<file path="src/rtl/uart_sha256_framer_if.sv">
// rtl/uart_sha256_framer_if.sv - signal bundle between the framer, the UART cores and the SHA core
//
// Purpose: groups the byte streams, the SHA core handshake and the status outputs.
// Modports:
//   master  framer side: drives tx_data/tx_start, sha_start/sha_data/sha_valid/sha_last,
//           busy, err_code; samples rx_data/rx_valid, tx_busy, hash_out/hash_done
//   slave   environment side (UART cores, SHA core): the mirror image of master
interface uart_sha256_framer_if;
  logic [7:0]   rx_data;
  logic         rx_valid;
  logic [7:0]   tx_data;
  logic         tx_start;
  logic         tx_busy;
  logic         sha_start;
  logic [7:0]   sha_data;
  logic         sha_valid;
  logic         sha_last;
  logic [255:0] hash_out;
  logic         hash_done;
  logic         busy;
  logic [7:0]   err_code;

  modport master (
    input  rx_data, rx_valid, tx_busy, hash_out, hash_done,
    output tx_data, tx_start, sha_start, sha_data, sha_valid, sha_last, busy, err_code
  );

  modport slave (
    output rx_data, rx_valid, tx_busy, hash_out, hash_done,
    input  tx_data, tx_start, sha_start, sha_data, sha_valid, sha_last, busy, err_code
  );
endinterface

</file>
<file path="src/rtl/uart_sha256_framer.sv">
// rtl/uart_sha256_framer.sv - length-prefixed UART framing bridge for a SHA-256 core
//
// Purpose: accepts SOF, a big-endian length field and the payload from a UART RX core,
// streams the payload into the SHA core, then answers through the UART TX core with a
// status byte (00 ok, E1 bad length, E2 inter-byte timeout) followed, on success, by the
// leading DIGEST_BYTES bytes of the digest.
// Config macro: UART_SHA256_HEX_OUT_EN - when defined each digest byte is sent as two
// lowercase ASCII hex characters, high nibble first; when undefined the digest is raw.
// Ports:
//   clk    system clock
//   rst_n  asynchronous active-low reset
//   bus    uart_sha256_framer_if.master: rx_data/rx_valid in, tx_data/tx_start out,
//          tx_busy in, sha_start/sha_data/sha_valid/sha_last out, hash_out/hash_done in,
//          busy/err_code out
module uart_sha256_framer #(
  parameter logic [7:0] SOF          = 8'h01,
  parameter int         LEN_BYTES    = 2,
  parameter int         MAX_LEN      = 1024,
  parameter int         DIGEST_BYTES = 32,
  parameter int         TIMEOUT_CYC  = 868000
) (
  input  logic                        clk,
  input  logic                        rst_n,
  uart_sha256_framer_if.master        bus
);
  localparam int LW = 8 * LEN_BYTES;
  localparam int IW = $clog2(DIGEST_BYTES + 1);
  localparam int TW = (TIMEOUT_CYC > 1) ? $clog2(TIMEOUT_CYC + 1) : 1;
  localparam logic [7:0] ST_OK     = 8'h00;
  localparam logic [7:0] ST_BADLEN = 8'hE1;
  localparam logic [7:0] ST_TMO    = 8'hE2;

  typedef enum logic [2:0] {IDLE, LEN, DATA, WAIT, STAT, DIG, FLUSH} state_t;
  state_t state, state_nx;

  logic [LW-1:0]  len_reg;   // length while in LEN, remaining payload bytes in DATA
  logic [2:0]     len_cnt;
  logic [TW-1:0]  tmr;
  logic [255:0]   hash_reg;  // shifted left one byte per digest byte sent
  logic [IW-1:0]  idx;
`ifdef UART_SHA256_HEX_OUT_EN
  logic           nib;       // 0: high nibble next, 1: low nibble next

  function automatic logic [7:0] hex_char(input logic [3:0] n);
    return (n < 4'd10) ? (8'h30 + {4'h0, n}) : (8'h57 + {4'h0, n});
  endfunction
`endif

  logic [LW-1:0] len_next;
  logic          len_bad, len_last, tmo, tx_ok, dig_last;
  logic          sha_fwd, start_nx, tx_fire;
  logic [7:0]    tx_byte, err_nx;

  assign len_next = (len_reg << 8) | LW'(bus.rx_data);
  // Compare in 33 bits so MAX_LEN above the field's range never truncates.
  assign len_bad  = (len_next == '0) || (33'(len_next) > 33'(MAX_LEN));
  assign len_last = (len_cnt == 3'(LEN_BYTES - 1));
  // A byte arriving on the terminal count cancels the timeout.
  assign tmo      = (TIMEOUT_CYC != 0) && !bus.rx_valid && (tmr == TW'(TIMEOUT_CYC - 1))
                    && (state == LEN || state == DATA);
  // tx_start is only raised on an idle TX core and never on consecutive cycles.
  assign tx_ok    = !bus.tx_busy && !bus.tx_start;
`ifdef UART_SHA256_HEX_OUT_EN
  assign dig_last = (idx == IW'(DIGEST_BYTES - 1)) && nib;
`else
  assign dig_last = (idx == IW'(DIGEST_BYTES - 1));
`endif
  assign bus.busy = (state != IDLE);

  always_ff @(posedge clk or negedge rst_n) begin
    if (!rst_n) state <= IDLE;
    else        state <= state_nx;
  end

  always_comb begin
    state_nx = state;
    case (state)
      IDLE:  if (bus.rx_valid && bus.rx_data == SOF) state_nx = LEN;
      LEN:   if (bus.rx_valid) begin
               if (len_last) state_nx = len_bad ? STAT : DATA;
             end else if (tmo) state_nx = STAT;
      DATA:  if (bus.rx_valid) begin
               if (len_reg == LW'(1)) state_nx = WAIT;
             end else if (tmo) state_nx = STAT;
      WAIT:  if (bus.hash_done) state_nx = STAT;
      STAT:  if (tx_ok) state_nx = (bus.err_code == ST_OK) ? DIG : FLUSH;
      DIG:   if (tx_ok && dig_last) state_nx = FLUSH;
      FLUSH: if (tx_ok) state_nx = IDLE;
      default: state_nx = IDLE;
    endcase
  end

  always_comb begin
    sha_fwd  = 1'b0;
    start_nx = 1'b0;
    tx_fire  = 1'b0;
    tx_byte  = 8'h00;
    err_nx   = bus.err_code;
    case (state)
      LEN: begin
        if (bus.rx_valid && len_last) begin
          if (len_bad) err_nx = ST_BADLEN;
          else         start_nx = 1'b1;
        end else if (tmo) err_nx = ST_TMO;
      end
      DATA: begin
        sha_fwd = bus.rx_valid;
        if (tmo) err_nx = ST_TMO;
      end
      WAIT: if (bus.hash_done) err_nx = ST_OK;
      STAT: begin
        tx_fire = tx_ok;
        tx_byte = bus.err_code;
      end
      DIG: begin
        tx_fire = tx_ok;
`ifdef UART_SHA256_HEX_OUT_EN
        tx_byte = nib ? hex_char(hash_reg[251:248]) : hex_char(hash_reg[255:252]);
`else
        tx_byte = hash_reg[255:248];
`endif
      end
      default: ;
    endcase
  end

  always_ff @(posedge clk or negedge rst_n) begin
    if (!rst_n) begin
      len_reg       <= '0;
      len_cnt       <= '0;
      tmr           <= '0;
      hash_reg      <= '0;
      idx           <= '0;
`ifdef UART_SHA256_HEX_OUT_EN
      nib           <= 1'b0;
`endif
      bus.tx_data   <= '0;
      bus.tx_start  <= 1'b0;
      bus.sha_start <= 1'b0;
      bus.sha_data  <= '0;
      bus.sha_valid <= 1'b0;
      bus.sha_last  <= 1'b0;
      bus.err_code  <= '0;
    end else begin
      bus.err_code  <= err_nx;
      bus.sha_start <= start_nx;
      bus.sha_valid <= sha_fwd;
      bus.sha_last  <= sha_fwd && (len_reg == LW'(1));
      bus.tx_start  <= tx_fire;
      if (sha_fwd) bus.sha_data <= bus.rx_data;
      if (tx_fire) bus.tx_data  <= tx_byte;
      if (bus.rx_valid || !(state == LEN || state == DATA)) tmr <= '0;
      else                                                  tmr <= tmr + TW'(1);
      case (state)
        IDLE: begin
          len_reg <= '0;
          len_cnt <= '0;
        end
        LEN: if (bus.rx_valid) begin
          len_reg <= len_next;
          len_cnt <= len_cnt + 3'd1;
        end
        DATA: if (bus.rx_valid) len_reg <= len_reg - LW'(1);
        WAIT: if (bus.hash_done) hash_reg <= bus.hash_out;
        STAT: begin
          idx <= '0;
`ifdef UART_SHA256_HEX_OUT_EN
          nib <= 1'b0;
`endif
        end
        DIG: if (tx_fire) begin
`ifdef UART_SHA256_HEX_OUT_EN
          nib <= !nib;
          if (nib) begin
            idx      <= idx + IW'(1);
            hash_reg <= {hash_reg[247:0], 8'h00};
          end
`else
          idx      <= idx + IW'(1);
          hash_reg <= {hash_reg[247:0], 8'h00};
`endif
        end
        default: ;
      endcase
    end
  end
endmodule

</file>
<file path="src/flat_wrapper.sv">
// flat-port wrapper written by rule: the top's interface ports become plain ports
module uart_sha256_framer_flat 
#(
  parameter logic [7:0] SOF          = 8'h01,
  parameter int         LEN_BYTES    = 2,
  parameter int         MAX_LEN      = 1024,
  parameter int         DIGEST_BYTES = 32,
  parameter int         TIMEOUT_CYC  = 868000
)
  (clk, rst_n, bus_rx_data, bus_rx_valid, bus_tx_busy, bus_hash_out, bus_hash_done, bus_tx_data, bus_tx_start, bus_sha_start, bus_sha_data, bus_sha_valid, bus_sha_last, bus_busy, bus_err_code);
  uart_sha256_framer_if bus_i ();
  input  logic clk;
  input  logic rst_n;
  input wire logic [$bits(bus_i.rx_data)-1:0] bus_rx_data;
  input wire logic [$bits(bus_i.rx_valid)-1:0] bus_rx_valid;
  input wire logic [$bits(bus_i.tx_busy)-1:0] bus_tx_busy;
  input wire logic [$bits(bus_i.hash_out)-1:0] bus_hash_out;
  input wire logic [$bits(bus_i.hash_done)-1:0] bus_hash_done;
  output wire logic [$bits(bus_i.tx_data)-1:0] bus_tx_data;
  output wire logic [$bits(bus_i.tx_start)-1:0] bus_tx_start;
  output wire logic [$bits(bus_i.sha_start)-1:0] bus_sha_start;
  output wire logic [$bits(bus_i.sha_data)-1:0] bus_sha_data;
  output wire logic [$bits(bus_i.sha_valid)-1:0] bus_sha_valid;
  output wire logic [$bits(bus_i.sha_last)-1:0] bus_sha_last;
  output wire logic [$bits(bus_i.busy)-1:0] bus_busy;
  output wire logic [$bits(bus_i.err_code)-1:0] bus_err_code;
  assign bus_i.rx_data = bus_rx_data;
  assign bus_i.rx_valid = bus_rx_valid;
  assign bus_i.tx_busy = bus_tx_busy;
  assign bus_i.hash_out = bus_hash_out;
  assign bus_i.hash_done = bus_hash_done;
  assign bus_tx_data = bus_i.tx_data;
  assign bus_tx_start = bus_i.tx_start;
  assign bus_sha_start = bus_i.sha_start;
  assign bus_sha_data = bus_i.sha_data;
  assign bus_sha_valid = bus_i.sha_valid;
  assign bus_sha_last = bus_i.sha_last;
  assign bus_busy = bus_i.busy;
  assign bus_err_code = bus_i.err_code;
  uart_sha256_framer #(.SOF(SOF), .LEN_BYTES(LEN_BYTES), .MAX_LEN(MAX_LEN), .DIGEST_BYTES(DIGEST_BYTES), .TIMEOUT_CYC(TIMEOUT_CYC)) u_core (.clk(clk), .rst_n(rst_n), .bus(bus_i));
endmodule
</file>
<file path="config.mk">
export PLATFORM = asap7
export DESIGN_NAME = uart_sha256_framer_flat
export DESIGN_NICKNAME = d
export VERILOG_FILES = /design/src/rtl/uart_sha256_framer_if.sv /design/src/rtl/uart_sha256_framer.sv /design/src/flat_wrapper.sv
export SDC_FILE = /design/constraint.sdc
export NUM_CORES = 1
export LEC_CHECK = 0
export BUFFER_PORTS_ARGS = -buffer_cell BUFx2_ASAP7_75t_R
export CORE_ASPECT_RATIO = 1.2
export CORE_MARGIN = 1
export CORE_UTILIZATION = 56
export CORNER = BC
export CTS_BUF_LIST = BUFx8_ASAP7_75t_R
export CTS_CLUSTER_DIAMETER = 15
export DETAILED_ROUTE_END_ITERATION = 7
export PLACE_DENSITY_LB_ADDON = 0.12
export SYNTH_ARGS = -nofsm -noshare
export SYNTH_HDL_FRONTEND = slang
export SYNTH_SLANG_ARGS = --single-unit
</file>
<file path="constraint.sdc">
# times in ps, capacitances in fF
create_clock -name clk -period 580 [get_ports clk]
set_clock_uncertainty 10 [all_clocks]
set_input_delay 116 -clock clk [delete_from_list [all_inputs] [get_ports clk]]
set_output_delay 116 -clock clk [all_outputs]
set_load 3 [all_outputs]
</file>
==> flow_summary.toml, run 1 <==
[status]
status = "finished, final reports clean"

[synthesis]
synthesis.area_sq_um = 248
seq_area_frac_synth_pct = 50.8
yosysUniqueCellTypes = 30
synth_top_area_share_pct = 50.8
synthCells = 1569
yosysWarnings = 1
syn-mean-instance-area_sq_um = 0.158
ys_ff_latch = 332
synth_async_sr_flop_share_pct = 100
synthTopCellsByArea = "DFFASRHQNx1 51%, AOI21x1 13%, OA211x2 12%"
synth.largest_area_cell = "DFFASRHQNx1"
ys.flop_type = "DFFASRHQNx1"

[sta]
fin_crit_sh_pct = 79.1
setup_viol = 0
slew_headroom_pct = 18.4
min_period_ps = 459
worstMarginPinSlew_ps = 261
final.setup.tns_ps = 0
rsz0062_at_grt = "no"
fmax_mhz = 2180
slew_viol_final = 0
hold_viol_final = 0

[clocking]
htreeDepth = 2
tritoncts = "built"
clock_sinks = 332
postCtsSetupBuffers = 0
clkTransAtPathRegs_ps = 12
cts_resized = 0
cts_buffers = 37
clk_path_buf_depth = 3
ctsHoldBuffers = 0
insertion_delay_ps = 62
clockRootBuffer = "BUFx8"

[placement]
gp_congestion = 0.565
placed_area_sq_um = 282
io_buffers = 297
dp.final_hpwl_um = 3770

[detailed_routing]
wl_m3_um = 2720
drt_iter0_markers = 633
dr_wl_m4_um = 593
routed_wl_um = 5260
wire_per_inst_um = 2.26
vias = 17500
firstDrtPassIters = 4
wl_m2_um = 1760
routed_via_density = 7.54
postRouteAntennaNets = 0
drc = 0

[die]
die-area_sq_um = 531
rows = 85
core_area_sq_um = 439
io_pins = 298
initial_core_util_pct = 56.4
die_x_um = 21.2
die-height_um = 25.0

[setup_path]
slowest_delay_ps = 74
required_ps = 614
end_kind = "flip-flop"
cp_max_fo = 112
path_class = "reg -> reg"
crit_chain = "INVx1 -> NAND2x1 -> OR2x2 -> AOI21x1 -> BUFx6f -> BUFx16f -> OA211x2 -> AOI21x1"
arrival_ps = 492
slowest_stage = "DFFASRHQNx1"
cp_common_cell = "AOI21x1"
cp-start-kind = "flip-flop"

[global_routing]
grt_max_degree = 164
grt_usage_pct = 11.9
grt_pass1_wl_um = 8310
grt_overflow_total = 0
first_global_vias = 16200

[cells_and_area]
layout_common_cells = "332 x DFFASRHQNx1, 332 x TIEHIx1, 296 x BUFx2"
antenna_cells = 0
drive_gt1_share_pct = 31.8
fin_area_sq_um = 291
largest_reg_flops = 256
synthToLayoutAreaGrowth_pct = 17.7
nets = 2399

[worst_hold_path]
hold_path.class = "reg -> reg"

[power]
finalPower_mw = 3.58
power_density_nw_per_um2 = 12300
p_leak_nw = 149
peakVddDrop_uv = 3150

[job]
drv_cap = 0
## layer usage
| metal | up-vias | GRT usage [%] | share of wire (%) |
|---|---|---|---|
| M6 | 0 | 0 | 0 |
| M5 | 2 | 2.68 | 3.4 |
| M2 | 9832 | 27.2 | 34 |
| M1 | 6369 | - | - |
| M3 | 1129 | 24.6 | 52 |
| M7 | - | 0 | 0 |
| M4 | 192 | 3.77 | 11 |
## path summary, 6_finish.rpt
kind                       depth (start not counted)  slack (ps)                  from                    to
max                                                8         121       u_core.state[2]  u_core.hash_reg[202]
min                                                1          28  u_core.hash_reg[184]  u_core.hash_reg[184]
max reg2reg                                        8         121       u_core.state[2]  u_core.hash_reg[202]
min reg2reg                                        1          28  u_core.hash_reg[184]  u_core.hash_reg[184]
max in group asynchronous                          3         332                 rst_n  u_core.hash_reg[135]
min in group asynchronous                          1          41                 rst_n  u_core.hash_reg[247]
## power by group
group	internal, mW	leakage (nW)	switching [mW]
logic	0.565	101	0.668
clock network	0.356	7.16	0.298
registers	1.38	40.0	0.313
## area by class of cell
| cell class | count | area [sq um] |
|---|---|---|
| Tap cell | 170 | 4.96 |
| Fill cell | 2343 | 147 |
| Clock inverter | 18 | 0.802 |
| Clock buffer | 45 | 7.87 |
| Timing Repair Buffer | 323 | 25.3 |
| Multi-Input combinational cell | 1039 | 109 |
| Tie cell | 332 | 14.5 |
| Inverter | 65 | 2.84 |
| Sequential cell | 332 | 126 |
## logic make-up (layout without fill, tap and decap cells)
family	after synthesis	count (layout)	synth area share (%)
AOI/OAI and AO/OA	624	624	28.9
and+or+nand+nor	408	408	14.8
DFF	332	332	50.8
xor gates and xnor gates	7	7	0.453
buffers and inverters	197	451	5.03
other	1	332	0.0177
## through the flow
stage | setup slack [ps] | util (%) | std cells | hold WS (ps)
3_5_place_dp | 204 | 64.3 | 2259 | 28.6
2_1_floorplan | 297 | - | 1900 | 27.2
6_report | 121 | 66.4 | 2324 | 28.4
3_3_place_gp | 207 | 64.3 | 2259 | 28.2
4_1_cts | 207 | 66.3 | 2322 | 28.9
5_1_grt | 129 | 66.4 | 2324 | 29.7
## worst max-delay path: cells and delay by family (launching register included)
family | cells | cell delay (ps)
flip-flops | 1 | 74
AND/OR/NAND/NOR | 2 | 76
AO/OA/AOI/OAI | 3 | 102
buffers and inverters | 3 | 89
## synth_stat cells, types with 2 or more instances
cell type    instances
AND3x1              35
XNOR2x2              4
AOI21x1            268
OR4x1               10
BUFx2              132
OR3x1               23
DFFASRHQNx1        332
OAI22x1              2
OA211x2            259
AND4x1               6
AND5x1               5
NOR3x1               3
AOI22x1              3
OAI21x1             13
AND2x2              13
NAND2x1            272
XOR2x2               3
AO32x1              11
OA21x2              13
NOR2x1              16
AO21x1              46
INVx1               65
OR2x2               18
AO22x1               6
OR5x1                6
Note: power is estimated with default switching activity, not from simulation.
==> run 2, diff against run 1 <==
CORE_UTILIZATION = 53   (was 56)
clock period = 380 ps   (was 580 ps; I/O delays follow)
==> run 2 against run 1 <==
The flow now finishes with violations (negative setup slack); combinational power rose by 55%; routed wire length grew 3.3%; largest power group unchanged; final cell count increased by 1.2%; critical path type unchanged.
==> flow_summary.toml, run 2 (synthesis results as in run 1) <==
[setup_path]
slowest_delay_ps = 65
end_kind = "flip-flop"
required_ps = 417
crit_start = "u_core.state[2]"
crit_end = "u_core.hash_reg[116]"
r2r_start = "u_core.state[2]"
slowest_stage = "OA211x2"
crit_chain = "INVx1 -> NAND2x2 -> OR2x6 -> AOI21x1 -> BUFx24 -> BUFx24 -> OA211x2 -> AOI21x1"
rr_endpoint = "u_core.hash_reg[116]"
ff2ff_setup_slack_ps = -7
cp-start-kind = "flip-flop"
path_buf_inv = 3
path_class = "reg -> reg"
crit_family = "compound AO/OA/AOI/OAI gates"
cp_max_fo = 94
arrival_ps = 424
ff2ff_path_depth = 8
crit_cells = 8

[sta]
slew_headroom_pct = 41.3
fmax_mhz = 2590
fin_ws_ps = -6.62
slew_viol_final = 0
hold_viol_final = 0
rsz0062_at_grt = "no"
fin_crit_sh_pct = 102
worstMarginPinSlew_ps = 188
whs_ps = 4.78
min_period_ps = 387
setup_viol = 25

[detailed_routing]
routed_wl_um = 5430
postRouteAntennaNets = 0
drc = 0
drt_iter0_markers = 665
firstDrtPassIters = 4
vias = 17700
routed_via_density = 7.53
wire_per_inst_um = 2.31

[cells_and_area]
drive_gt1_share_pct = 32.8
antenna_cells = 0
layout_common_cells = "332 x DFFASRHQNx1, 332 x TIEHIx1, 297 x BUFx2"
n_fill_cell = 2440
fin_area_sq_um = 295
synthToLayoutAreaGrowth_pct = 19.0
largest_reg_flops = 256
nets = 2419

[clocking]
clkTransAtPathRegs_ps = 12
htreeDepth = 2
clk_path_buf_depth = 3
cts_buffers = 38
clockRootBuffer = "BUFx8"
clock_sinks = 332
insertion_delay_ps = 65
ctsHoldBuffers = 0
tritoncts = "built"

[global_routing]
grt_overflow_total = 0
grt_pass1_wl_um = 8460
grt_max_degree = 257
grt_usage_pct = 11.5
first_global_vias = 16100

[status]
violations = "negative setup slack"
status = "complete, but fails checks"

[die]
die-height_um = 25.7
die-area_sq_um = 558
core_area_sq_um = 462
die_x_um = 21.7
rows = 87
io_pins = 298
initial_core_util_pct = 53.6

[power]
power_density_nw_per_um2 = 18900
p_leak_nw = 152
peakVddDrop_uv = 5520

[job]
drv_cap = 0

[placement]
dp.final_hpwl_um = 3940
gp_congestion = 0.572
placed_area_sq_um = 284
io_buffers = 297

[worst_hold_path]
hold_path.class = "in -> async"
run 2: changes by cell type in the layout (fill, tap and decap cells not counted), sizes merged:
cell | previous run | this run
INV | 83 | 82
BUF | 368 | 392
run 2: metrics by stage:
step	setup slack, ps	TNS (ps)	utilization, %	instances	power (mW)
6_report	-6.62	-98.6	63.8	2351	5.56
5_1_grt	16.9	0	63.8	2351	5.73
4_1_cts	48.3	0	63.6	2346	5.54
3_5_place_dp	45.4	0	61.5	2279	4.48
3_3_place_gp	48.0	0	61.5	2279	4.45
2_1_floorplan	100	0	-	1900	4.12
run 2: how the worst min path moves through the flow:
stage / endpoint / slack [ps] / cells past startpoint
after detailed placement: u_core.hash_reg[185] / 29 / 1
after global routing: u_core.bus.sha_valid / 3 / 1
final: u_core.bus.sha_data[3] / 5 / 1
after CTS: u_core.bus.sha_valid / 8 / 1
after global placement: u_core.hash_reg[51] / 28 / 1
after floorplan: u_core.hash_reg[100] / 27 / 1
run 2: area by class of cell:
class	instances	area [sq um]	share of cell area [%]
Multi-Input combinational cell	1039	109	37.2
Clock inverter	17	0.860	0.292
Inverter	65	2.86	0.970
Tap cell	174	5.07	1.72
Sequential cell	332	126	42.7
Tie cell	332	14.5	4.93
Clock buffer	50	8.75	2.97
Timing Repair Buffer	342	27.2	9.24
run 2: repair_timing:
action	CTS	global route
gates resized for setup	0	5
setup endpoints to repair	0	109
setup buffers	0	3
run 2: metal layers:
metal,GRT usage (%),vias to the layer above,wire (um)
M2,25.8,9963,1810
M4,3.53,209,581
M7,0,-,0
M1,-,6412,-
M6,0,0,0
M5,3.16,0,209
M3,23.8,1116,2830
run 2: where the power goes:
| group | leakage [nW] | switching [mW] | internal [mW] |
|---|---|---|---|
| clock network | 8.02 | 0.467 | 0.604 |
| logic | 104 | 1.04 | 0.870 |
| registers | 40.0 | 0.478 | 2.10 |
| total | 152 | 1.98 | 3.57 |
==> run 3, diff against run 2 <==
CAP_MARGIN = 20   (was not set)
CORE_UTILIZATION = 56   (was 53)
clock period = 460 ps   (was 380 ps; I/O delays follow)
==> run 3 against run 2 <==
Critical path depth down 1; sequential power fell by 17%; the run now ends clean; count of clock-buffer cells in the layout down 3; hold slack better by 9.3 ps; global-route usage up 0.60 points.
==> flow_summary.toml, run 3 (synthesis results as in run 1) <==
[detailed_routing]
routed_via_density = 7.61
wl_m3_um = 2780
routed_wl_um = 5340
postRouteAntennaNets = 0
vias = 17700
drt_iter0_markers = 604
wire_per_inst_um = 2.30
drc = 0
dr_wl_m4_um = 631
wl_m2_um = 1750
firstDrtPassIters = 4

[setup_path]
slowest_delay_ps = 73
crit_family = "compound AO/OA/AOI/OAI gates"
r2r_start = "u_core.state[2]"
crit_chain = "INVx1 -> NAND2x1 -> OR2x2 -> AOI21x1 -> BUFx3 -> OA211x2 -> AOI21x1"
crit_start = "u_core.state[2]"
crit_cells = 7
cp_max_fo = 88
path_buf_inv = 2
rr_endpoint = "u_core.hash_reg[104]"
cp-start-kind = "flip-flop"
ff2ff_path_depth = 7
cp_common_cell = "AOI21x1"
crit_end = "u_core.hash_reg[104]"
ff2ff_setup_slack_ps = 59
slowest_stage = "OA211x2"
arrival_ps = 438
required_ps = 497
path_class = "reg -> reg"
end_kind = "flip-flop"

[job]
drv_cap = 0

[cells_and_area]
synthToLayoutAreaGrowth_pct = 17.7
layout_common_cells = "332 x DFFASRHQNx1, 332 x TIEHIx1, 296 x BUFx2"
largest_reg_flops = 256
final_core_util_pct = 66.4
drive_gt1_share_pct = 31.9
nets = 2400
antenna_cells = 0

[clocking]
clock_sinks = 332
ctsHoldBuffers = 0
insertion_delay_ps = 63
htreeDepth = 2
cts_buffers = 39
tritoncts = "built"
clkTransAtPathRegs_ps = 12
clockRootBuffer = "BUFx8"
cts_resized = 0
clk_path_buf_depth = 3
postCtsSetupBuffers = 0

[sta]
slew_headroom_pct = 36.6
min_period_ps = 401
slew_viol_final = 0
fin_ws_ps = 59.4
fmax_mhz = 2500
setup_viol = 0
rsz0062_at_grt = "no"
hold_viol_final = 0
final.setup.tns_ps = 0
fin_crit_sh_pct = 87.1
worstMarginPinSlew_ps = 203

[global_routing]
grt_overflow_total = 0
grt_pass1_wl_um = 8410
first_global_vias = 16200
grt_usage_pct = 12.1
grt_max_degree = 102

[placement]
dp.final_hpwl_um = 3860
place_ws_ps = 97.5
io_buffers = 297
gp_congestion = 0.588

[die]
core_area_sq_um = 439
die-height_um = 25.0
rows = 85
initial_core_util_pct = 56.4
io_pins = 298
die-area_sq_um = 531
die_x_um = 21.2

[power]
peakVddDrop_uv = 4590
p_leak_nw = 148
power_density_nw_per_um2 = 15500

[worst_hold_path]
hold_path.class = "in -> async"

[status]
status = "finished, final reports clean"
==> run 3: changes by cell type in the layout (fill, tap and decap cells not counted), sizes merged <==
cell / change
BUF: -23
==> run 3: worst min-delay path by stage <==
| stage | cells past startpoint | from | slack (ps) | end |
|---|---|---|---|---|
| after global placement | 1 | u_core.hash_reg[205] | 28 | u_core.hash_reg[205] |
| after CTS | 1 | rst_n | 24 | u_core.hash_reg[241] |
| after global routing | 1 | rst_n | 12 | u_core.hash_reg[241] |
| after floorplan | 1 | u_core.hash_reg[100] | 27 | u_core.hash_reg[100] |
| final | 1 | rst_n | 14 | u_core.hash_reg[241] |
| after detailed placement | 1 | u_core.hash_reg[47] | 29 | u_core.hash_reg[47] |
==> run 3: per-stage QoR <==
stage          hold WS (ps)  total power, mW  std cells  cell area, sq um
2_1_floorplan          27.2             3.41       1900               262
3_3_place_gp           28.3             3.66       2260               282
3_5_place_dp           28.6             3.69       2260               282
4_1_cts                23.6             4.53       2324               291
5_1_grt                11.6             4.67       2324               291
6_report               14.1             4.53       2324               291
==> run 3: area by class of cell <==
| class | count | area (sq um) |
|---|---|---|
| clock buffer | 47 | 8.22 |
| multi-input combinational | 1039 | 109 |
| tie | 332 | 14.5 |
| fill | 2365 | 147 |
| inverter | 65 | 2.84 |
| sequential | 332 | 126 |
| tap | 170 | 4.96 |
| timing repair buffer | 322 | 24.8 |
| clock inverter | 17 | 0.846 |
==> run 3: routing by layer <==
metal	vias up	GRT usage (%)	part of all wire [%]
M1	6370	-	-
M6	0	0	0
M3	1258	25.4	52
M2	9842	27.4	33
M5	2	2.69	3.3
M7	-	0	0
M4	204	3.64	12
==> run 3: power breakdown <==
| group | total [mW] | internal, mW | switching (mW) |
|---|---|---|---|
| Sequential | 2.14 | 1.73 | 0.403 |
| Combinational | 1.54 | 0.701 | 0.839 |
| Clock | 0.852 | 0.469 | 0.382 |
| Total | 4.53 | 2.91 | 1.62 |
